[src/rtl/scalar_reg_unit.sv]
// Loop-index execute stage: tracks i/j against bound n, flags wraps, loop end and illegal ops.
// Outputs are registered; a SETN stalls the op stream for one LOAD cycle while the new bound is applied.
module scalar_reg_unit #(
  parameter int W = 24
) (
  input  logic         clk,
  input  logic         rst_n,
  input  logic         op_valid,
  input  logic [1:0]   sca_reg_op,
  input  logic [W-1:0] imm,
  output logic         op_ready,
  output logic [W-1:0] i_out,
  output logic [W-1:0] j_out,
  output logic [W-1:0] n_out,
  output logic         i_wrap,
  output logic         j_wrap,
  output logic         loop_done,
  output logic         op_err
);

  typedef enum logic [1:0] {UNCFG, LOAD, RUN, DONE} state_t;

  localparam logic [1:0]   OP_INCRI = 2'b00;
  localparam logic [1:0]   OP_INCRJ = 2'b01;
  localparam logic [1:0]   OP_SETN  = 2'b10;
  localparam logic [W-1:0] ONE      = {{(W-1){1'b0}}, 1'b1};

  state_t       state, state_nxt;
  logic [W-1:0] pend, pend_nxt;
  logic [W-1:0] i_nxt, j_nxt, n_nxt;
  logic         iw_nxt, jw_nxt, err_nxt, done_nxt, ready_nxt;
  logic         accept;
  logic [W-1:0] last;

  assign accept = op_valid && op_ready;
  assign last   = n_out - ONE;

  always_ff @(posedge clk or negedge rst_n) begin
    if (!rst_n) state <= UNCFG;
    else        state <= state_nxt;
  end

  always_comb begin
    state_nxt = state;
    pend_nxt  = pend;
    i_nxt     = i_out;
    j_nxt     = j_out;
    n_nxt     = n_out;
    iw_nxt    = 1'b0;
    jw_nxt    = 1'b0;
    err_nxt   = 1'b0;
    done_nxt  = loop_done;
    case (state)
      LOAD: begin
        n_nxt     = pend;
        i_nxt     = '0;
        j_nxt     = '0;
        done_nxt  = 1'b0;
        state_nxt = RUN;
      end
      default: begin
        if (accept) begin
          case (sca_reg_op)
            OP_SETN: begin
              if (imm == '0) begin
                err_nxt = 1'b1;
              end else begin
                pend_nxt  = imm;
                state_nxt = LOAD;
              end
            end
            // Index ops are only meaningful inside an active loop.
            OP_INCRI: begin
              if (state != RUN) begin
                err_nxt = 1'b1;
              end else if (i_out == last) begin
                i_nxt  = '0;
                iw_nxt = 1'b1;
              end else begin
                i_nxt = i_out + ONE;
              end
            end
            OP_INCRJ: begin
              if (state != RUN) begin
                err_nxt = 1'b1;
              end else if (j_out == last) begin
                j_nxt     = '0;
                jw_nxt    = 1'b1;
                done_nxt  = 1'b1;
                state_nxt = DONE;
              end else begin
                j_nxt = j_out + ONE;
              end
            end
            default: ;
          endcase
        end
      end
    endcase
    ready_nxt = (state_nxt != LOAD);
  end

  always_ff @(posedge clk or negedge rst_n) begin
    if (!rst_n) begin
      pend      <= '0;
      i_out     <= '0;
      j_out     <= '0;
      n_out     <= '0;
      i_wrap    <= 1'b0;
      j_wrap    <= 1'b0;
      op_err    <= 1'b0;
      loop_done <= 1'b0;
      op_ready  <= 1'b1;
    end else begin
      pend      <= pend_nxt;
      i_out     <= i_nxt;
      j_out     <= j_nxt;
      n_out     <= n_nxt;
      i_wrap    <= iw_nxt;
      j_wrap    <= jw_nxt;
      op_err    <= err_nxt;
      loop_done <= done_nxt;
      op_ready  <= ready_nxt;
    end
  end

endmodule

[config.mk]
export PLATFORM = asap7
export DESIGN_NAME = scalar_reg_unit
export DESIGN_NICKNAME = d
export VERILOG_FILES = /design/src/rtl/scalar_reg_unit.sv
export SDC_FILE = /design/constraint.sdc
export NUM_CORES = 1
export LEC_CHECK = 0
export ABC_AREA = 0
export BUFFER_PORTS_ARGS = -buffer_cell BUFx2_ASAP7_75t_R
export CORE_MARGIN = 1
export CORE_UTILIZATION = 39
export CORNER = TC
export CTS_CLUSTER_SIZE = 25
export DETAILED_ROUTE_END_ITERATION = 10
export PLACE_DENSITY_LB_ADDON = 0.15
export SETUP_SLACK_MARGIN = 15.0
export SLEW_MARGIN = 0
export SYNTH_ARGS = -nofsm -noshare
export SYNTH_HDL_FRONTEND = slang
export SYNTH_SLANG_ARGS = --single-unit
[constraint.sdc]
# times in ps, capacitances in fF
create_clock -name clk -period 410 [get_ports clk]
set_input_delay 82 -clock clk [delete_from_list [all_inputs] [get_ports clk]]
set_output_delay 82 -clock clk [all_outputs]
set_load 0.5 [all_outputs]
==> results.yml, run 1 <==
yosys:
  synth_cells: 793
  netlist_area_um2: 106
  synth-seq-area-share: 0.369
  ys.flop_type: "DFFASRHQNx1"
  ys_seq_elements: 103
  syn_avg_cell_area_um2: 0.133
  async_reset_ff_frac: 1.00
  yosysUniqueCellTypes: 35
  ys_warn_count: 1
job:
  cap_violations: 0
timing:
  drv_slew: 0
  period_needed_ps: 450
  finalCritPeriodShare: 1.10
  slew_headroom: 0.505
  timing.final.ws_setup_ps: -40.2
  hold_violations: 0
  rsz0062_at_grt: "yes"
  finalSetupViolations: 51
  worstMarginPinSlew_ps: 158
  max_freq_mhz: 2220
  skew_ps: 7.50
final_layout:
  nets: 1127
  mostFrequentLayoutCell: "BUFx3"
  final_cell_mix: "BUFx3, BUFx2, DFFASRHQNx1, TIEHIx1, INVx1"
  drive_above_1_share: 0.395
  diodes: 0
  areaGrowthSynthToFinish_pct: 26.0
cts:
  clkSinkCount: 103
  cts_root_buf: "BUFx4"
  cts_hold_buffers: 0
  cts_tree: "done"
  cts_buffers: 9
  cts_htree_levels: 3
  clk_latency_ps: 71
  cts.path.max_buffers: 2
  clkTransAtPathRegs_ps: 34
detailed_routing:
  drc: 0
  wl_mm: 2.85
  via_per_inst: 7.26
  first_pass_iters: 4
  detail-route-antenna-nets: 0
  post_drt_wl_per_cell_um: 2.33
  drt_iter0_drc: 272
  route.vias.total: 8877
placement:
  pre_cts_slack_ps: -42.2
  dp_hpwl_mm: 2.20
  portBuffers: 105
  place_congestion: 0.614
setup_path:
  slowest_delay_ps: 73
  cp-start-kind: "flop"
  critPathTopFamily: "simple AND/OR/NAND/NOR gates"
  required_ps: 460
  cpMaxStageDelayCell: "OR5x2"
  crit_path_cell_trace: "AND4x2 -> AND4x2 -> XNOR2x2 -> XNOR2x2 -> OR5x1 -> OR5x2 -> BUFx3 -> OA21x2 -> NOR2x1"
  crit_path_end_kind: "flop"
  worstPathArrival_ps: 500
  cp_num_buf_inv: 1
  cp_max_fo: 6
  criticalPathCategory: "flop to flop"
floorplan:
  dieArea_um2: 341
  die_x_um: 18.5
  core.rowCount: 60
  ios: 106
  core_um2: 266
  chipHeight_um: 18.5
  initial_core_util: 0.397
global_route:
  grt_use_m3: 0.203
  grt_util_m2: 0.240
  grt_pass1_wl_mm: 4.32
  grt_usage: 0.0998
  grt_remaining_overflow: 0
  grt_max_degree: 66
  grtUsagem4: 0.0213
  grt_pass1_vias: 7930
  top_usage_layer: "M2"
power_and_ir_drop:
  vdd_drop_max_uv: 3050
  p_per_area_mw_per_mm2: 10300
  design_power_total_uw: 1370
  p_leak_uw: 0.110
run_status:
  violations: "negative setup slack"
  status: "complete, but fails checks"
hold_path:
  hp-class: "primary input to async pin"
routing by layer:
metal,wire [um],part of all wire
M2,1130,0.40
M3,1420,0.50
M4,231,0.081
M5,74,0.026
M6,0,0
M7,1,0.00035
cells in the mapped netlist, types with 2 or more instances:
library cell / instances / share of area
AO32x1: 8 / 0.0088
AO31x2: 3 / 0.0066
OR5x1: 26 / 0.029
NOR2x1: 41 / 0.034
OR3x1: 28 / 0.023
NAND2x1: 49 / 0.041
AOI211x1: 6 / 0.0099
INVx1: 95 / 0.039
AND3x1: 41 / 0.034
AOI21x1: 9 / 0.0099
OAI21x1: 4 / 0.0044
OA211x2: 14 / 0.015
XOR2x2: 6 / 0.0091
BUFx2: 40 / 0.028
NOR3x1: 3 / 0.0046
OR4x1: 29 / 0.028
DFFASRHQNx1: 103 / 0.37
AND5x1: 13 / 0.014
NAND3x1: 5 / 0.0076
OR2x2: 8 / 0.0066
AO21x1: 68 / 0.056
XNOR2x2: 61 / 0.093
AO221x1: 6 / 0.0083
AND2x2: 23 / 0.019
OA21x2: 51 / 0.049
BUFx6f: 2 / 0.0028
AND4x1: 36 / 0.035
BUFx3: 8 / 0.0066
state kept, by name (all words and copies together), names as in the netlist:
register	count
j_out	24
loop_done	1
j_wrap	1
pend	24
i_out	24
n_out	24
i_wrap	1
state	2
op_err	1
op_ready	1
through the flow:
stage	utilization	cells	setup TNS, ps	cell area [um2]	hold slack (ps)
floorplan	-	895	-736	110	55.3
global placement	0.485	1195	-1446	129	72.0
detailed placement	0.485	1195	-1564	129	72.2
CTS	0.498	1219	-1336	132	23.4
global route	0.500	1223	-1848	133	20.4
finish	0.500	1223	-1428	133	15.5
worst reg2reg max path: stages, from the launching register on:
cell,delay [ps]
DFFASRHQNx1,72
AND4x2,52
AND4x2,52
XNOR2x2,44
XNOR2x2,28
OR5x1,47
OR5x2,73
BUFx3,30
OA21x2,24
NOR2x1,9
logic make-up (layout without fill, tap and decap cells):
family                    Yosys count  count (layout)  synth area share
and+or+nand+nor                   303             304             0.276
AOI/OAI and AO/OA                 172             172             0.173
buffers and inverters             146             353            0.0774
DFF                               103             103             0.369
xor gates and xnor gates           68              68             0.103
other                               1             103          0.000414
what timing repair did:
action,in CTS,in global routing
setup endpoints to repair,52,52
setup buffers,6,4
pin swaps,32,13
cloned,2,0
resized for setup,15,6
power by group:
part	switching, uW	leakage (uW)	total (uW)	internal [uW]
clock	117	0.00213	176	59.5
combinational	373	0.0918	808	435
sequential	64.5	0.0165	388	323
layout make-up:
class                   count  area [um2]
clock buffers              10        1.12
clock inverters             6        1.04
fillers                  1509         133
inverters                  95        4.16
multi-input cells         544        59.2
flip-flops and latches    103        39.0
well taps                 120        3.50
tie cells                 103        4.51
repair buffers            242        20.5
path summary, 6_finish.rpt:
check | startpoint | to | slack (ps) | cells after the start
min reg2reg | pend[15] | n_out[15] | 68 | 2
min | rst_n | op_err | 15 | 1
max | n_out[1] | loop_done | -40 | 9
max in group asynchronous | rst_n | j_out[13] | 267 | 2
max reg2reg | n_out[1] | loop_done | -40 | 9
min in group clk | imm[19] | pend[19] | 26 | 2
Note: power is estimated with default switching activity, not from simulation.
==> inputs of run 2 (changes only) <==
--- a/config.mk
+++ b/config.mk
@@ -7,12 +7,13 @@
 export LEC_CHECK = 0
 export ABC_AREA = 0
 export BUFFER_PORTS_ARGS = -buffer_cell BUFx2_ASAP7_75t_R
+export CORE_ASPECT_RATIO = 1.1
 export CORE_MARGIN = 1
 export CORE_UTILIZATION = 39
 export CORNER = TC
 export CTS_CLUSTER_SIZE = 25
 export DETAILED_ROUTE_END_ITERATION = 10
-export PLACE_DENSITY_LB_ADDON = 0.15
+export RECOVER_POWER = 50
 export SETUP_SLACK_MARGIN = 15.0
 export SLEW_MARGIN = 0
 export SYNTH_ARGS = -nofsm -noshare
==> results.yml, run 2 (synthesized netlist as in run 1, its figures left out) <==
run_status:
  status: "complete, but fails checks"
  violations: "negative setup slack"
final_layout:
  areaGrowthSynthToFinish_pct: 24.5
  fin_area_um2: 132
  final_cell_mix: "BUFx2, DFFASRHQNx1, TIEHIx1, BUFx3, INVx1"
  final_core_util: 0.494
  drive_above_1_share: 0.386
  nFillCells: 1467
  diodes: 0
  mostFrequentLayoutCell: "BUFx2"
  nets: 1112
setup_path:
  criticalPathCategory: "flop to flop"
  required_ps: 474
  worstPathArrival_ps: 511
  cp-start-kind: "flop"
  crit_path_end_kind: "flop"
  cp_max_fo: 6
timing:
  drv_slew: 0
  holdWs_ps: 29.4
  finalSetupViolations: 50
  finalCritPeriodShare: 1.09
  worstMarginPinSlew_ps: 239
  skew_ps: 6.76
  final.setup.tns_ps: -1205
  period_needed_ps: 446
  rsz0062_at_grt: "yes"
  hold_violations: 0
  slew_headroom: 0.254
  timing.final.ws_setup_ps: -36.5
  max_freq_mhz: 2240
detailed_routing:
  drc: 0
  post_drt_wl_per_cell_um: 2.24
  drt_iter0_drc: 201
  detail-route-antenna-nets: 0
  wl_mm: 2.72
  route.vias.total: 8609
  first_pass_iters: 4
  via_per_inst: 7.10
placement:
  pre_cts_slack_ps: -40.1
  portBuffers: 105
  place_area_um2: 129
  dp_hpwl_mm: 2.16
  place_congestion: 0.586
cts:
  clkTransAtPathRegs_ps: 30
  cts.path.max_buffers: 2
  clkSinkCount: 103
  clk_latency_ps: 71
  cts_root_buf: "BUFx4"
  cts_htree_levels: 3
  cts_tree: "done"
  cts_buffers: 9
hold_path:
  hp-class: "primary input to flop"
power_and_ir_drop:
  vdd_drop_max_uv: 3360
  p_leak_uw: 0.109
  p_per_area_mw_per_mm2: 10200
floorplan:
  initial_core_util: 0.397
  core_um2: 266
  core.rowCount: 63
  ios: 106
  die_x_um: 17.7
  dieArea_um2: 341
  chipHeight_um: 19.3
job:
  cap_violations: 0
global_route:
  grt_remaining_overflow: 0
  grt_usage: 0.0955
  grt_pass1_vias: 7696
  grt_max_degree: 51
  grt_pass1_wl_mm: 4.11
-- run 2: repair_timing --
item | 4_1_cts | 5_1_grt
gates cloned | 1 | 0
resized for setup | 18 | 4
setup endpoints to repair | 52 | 52
hold buffers | 0 | 0
pin swaps | 23 | 9
setup buffers | 2 | 4
-- run 2: final timing paths --
kind	endpoint	from	slack, ps	depth (start not counted)
setup / recovery	i_out[3]	n_out[1]	-36	10
hold / removal	pend[23]	imm[23]	29	2
setup reg to reg	i_out[3]	n_out[1]	-36	10
hold reg to reg	n_out[19]	pend[19]	68	2
max in group asynchronous	j_out[23]	rst_n	200	2
min in group asynchronous	n_out[17]	rst_n	52	1
-- run 2: worst max-delay path, stage by stage (launching register included) --
cell	delay, ps
DFFASRHQNx1	73
AND4x2	50
BUFx6f	24
AND5x2	37
XNOR2x2	39
OR4x1	33
OR5x1	49
OR4x2	62
BUFx6f	27
AND4x1	17
AO221x1	30
-- run 2: layout make-up --
class | count | area, um2 | share of cell area
Clock buffer | 11 | 1.20 | 0.00908
Clock inverter | 4 | 0.365 | 0.00277
Inverter | 95 | 4.16 | 0.0316
Multi-Input combinational cell | 543 | 59.3 | 0.450
Sequential cell | 103 | 39.0 | 0.297
Tap cell | 126 | 3.67 | 0.0279
Tie cell | 103 | 4.51 | 0.0342
Timing Repair Buffer | 228 | 19.4 | 0.147
-- run 2: layer usage --
layer	GRT usage	share of wire	wire length (um)
M2	0.217	0.39	1060
M3	0.202	0.51	1390
M4	0.0234	0.074	202
M5	0.0214	0.025	69
M6	0	0	0
M7	0	0	0
-- run 2: per-stage QoR --
| stage | cells | total power (uW) |
|---|---|---|
| after global routing | 1213 | 1400 |
| final | 1213 | 1350 |
| after CTS | 1209 | 1350 |
| after floorplan | 895 | 934 |
| after global placement | 1191 | 1170 |
| after detailed placement | 1191 | 1180 |
-- run 2: where the power goes --
| group | switching (uW) | leakage, uW | internal [uW] |
|---|---|---|---|
| clock | 105 | 0.00188 | 57.8 |
| sequential | 66.8 | 0.0165 | 323 |
| combinational | 366 | 0.0901 | 430 |
==> inputs of run 3 (changes only) <==
--- a/config.mk
+++ b/config.mk
@@ -9,7 +9,7 @@
 export BUFFER_PORTS_ARGS = -buffer_cell BUFx2_ASAP7_75t_R
 export CORE_ASPECT_RATIO = 1.1
 export CORE_MARGIN = 1
-export CORE_UTILIZATION = 39
+export CORE_UTILIZATION = 35
 export CORNER = TC
 export CTS_CLUSTER_SIZE = 25
 export DETAILED_ROUTE_END_ITERATION = 10
==> results.yml, run 3 (synthesized netlist as in run 1, its figures left out) <==
final_layout:
  nFillCells: 1585
  fin_area_um2: 133
  areaGrowthSynthToFinish_pct: 25.4
  final_cell_mix: "BUFx2, BUFx3, DFFASRHQNx1, TIEHIx1, INVx1"
  fin_cells: 1227
  diodes: 0
  drive_above_1_share: 0.390
  mostFrequentLayoutCell: "BUFx2"
  nets: 1117
cts:
  cts_hold_buffers: 0
  cts_root_buf: "BUFx4"
  cts.path.max_buffers: 2
  clkSinkCount: 103
  cts_buffers: 9
  clk_latency_ps: 71
  clkTransAtPathRegs_ps: 35
  cts_tree: "done"
  cts_htree_levels: 3
timing:
  period_needed_ps: 442
  hold_violations: 0
  timing.final.ws_setup_ps: -31.7
  drv_slew: 0
  max_freq_mhz: 2260
  worstMarginPinSlew_ps: 301
  skew_ps: 6.58
  slew_headroom: 0.0586
  finalSetupViolations: 48
  holdWs_ps: 25.7
  rsz0062_at_grt: "yes"
  finalCritPeriodShare: 1.08
setup_path:
  cp-start-kind: "flop"
  worstReg2RegStart: "n_out[4]"
  r2r-end: "i_out[4]"
  crit_end: "i_out[4]"
  criticalPathCategory: "flop to flop"
  required_ps: 475
  cp_max_fo: 4
  cpMaxStageDelayCell: "DFFASRHQNx1"
  reg2regPathDepth: 10
  crit_path_cell_trace: "BUFx3 -> AND3x4 -> AND4x2 -> XNOR2x2 -> BUFx6f -> XNOR2x2 -> OR5x1 -> OR5x1 -> OA211x2 -> AO21x1"
  worstPathArrival_ps: 507
  critPathLaunch: "n_out[4]"
  crit_path_end_kind: "flop"
  r2r_slack_ps: -32
  slowest_delay_ps: 74
global_route:
  grt_usage: 0.0902
  grt_pass1_wl_mm: 4.26
  grt_pass1_vias: 7953
  grt_remaining_overflow: 0
  grt_max_degree: 59
detailed_routing:
  wl_mm: 2.80
  wl_m3_mm: 1.43
  m4WireLength_um: 254
  detail-route-antenna-nets: 0
  drt_iter0_drc: 229
  first_pass_iters: 4
  via_per_inst: 7.16
  route.vias.total: 8781
  drc: 0
  post_drt_wl_per_cell_um: 2.28
  wl_m2_mm: 1.01
floorplan:
  core_um2: 299
  die_x_um: 18.6
  initial_core_util: 0.354
  core.rowCount: 67
  chipHeight_um: 20.2
  ios: 106
  dieArea_um2: 375
placement:
  dp_hpwl_mm: 2.24
  pre_cts_slack_ps: -36.7
  place_congestion: 0.635
  place_area_um2: 128
  portBuffers: 105
  dp_cells: 1194
power_and_ir_drop:
  vdd_drop_max_uv: 2720
  design_power_total_uw: 1370
  p_leak_uw: 0.109
  p_per_area_mw_per_mm2: 10300
run_status:
  violations: "negative setup slack"
  status: "complete, but fails checks"
job:
  cap_violations: 0
hold_path:
  hp-class: "primary input to flop"
-- run 3: metal layers --
| metal | track usage | share of wire | vias up |
|---|---|---|---|
| M7 | 0 | 0 | - |
| M1 | - | - | 3273 |
| M5 | 0.0242 | 0.034 | 0 |
| M6 | 0 | 0 | 0 |
| M2 | 0.199 | 0.36 | 4861 |
| M4 | 0.0223 | 0.091 | 88 |
| M3 | 0.192 | 0.51 | 559 |
-- run 3: power breakdown --
| group | total (uW) | switching [uW] | leakage, uW | internal (uW) |
|---|---|---|---|---|
| registers | 387 | 63.4 | 0.0165 | 323 |
| clock network | 174 | 120 | 0.00224 | 53.6 |
| logic | 805 | 374 | 0.0900 | 431 |
| total | 1370 | 557 | 0.109 | 808 |
-- run 3: worst min-delay path by stage --
stage | start | to | cells past startpoint
after floorplan | rst_n | op_ready | 0
after CTS | imm[22] | pend[22] | 2
after detailed placement | pend[11] | n_out[11] | 2
after global placement | pend[11] | n_out[11] | 2
after global routing | imm[0] | pend[0] | 2
final | imm[22] | pend[22] | 2
-- run 3: layout make-up --
cell class	count	area, um2	share of cell area
multi-input cells	543	59.0	0.445
clock inverters	7	1.21	0.00913
well taps	134	3.91	0.0295
clock buffers	9	0.919	0.00693
inverters	95	4.17	0.0315
flip-flops and latches	103	39.0	0.295
repair buffers	233	19.8	0.149
tie cells	103	4.51	0.0340
-- run 3: what timing repair did --
action	4_1_cts	5_1_grt
resized for setup	16	0
setup buffers	15	0
cloned	1	1
pin swaps	33	5
setup endpoints to repair	52	52
-- run 3: through the flow --
step	TNS [ps]	util
3_3_place_gp	-900	0.429
2_1_floorplan	-736	-
3_5_place_dp	-1016	0.429
4_1_cts	-818	0.443
6_report	-1046	0.443
5_1_grt	-1438	0.443
-- run 3: worst max-delay path, delay by kind of cell (launching register included) --
kind                   cells  cell delay (ps)
AND/OR/NAND/NOR            4              175
XOR/XNOR                   2               70
AO/OA/AOI/OAI              2               67
buffers and inverters      2               48
flip-flops                 1               74
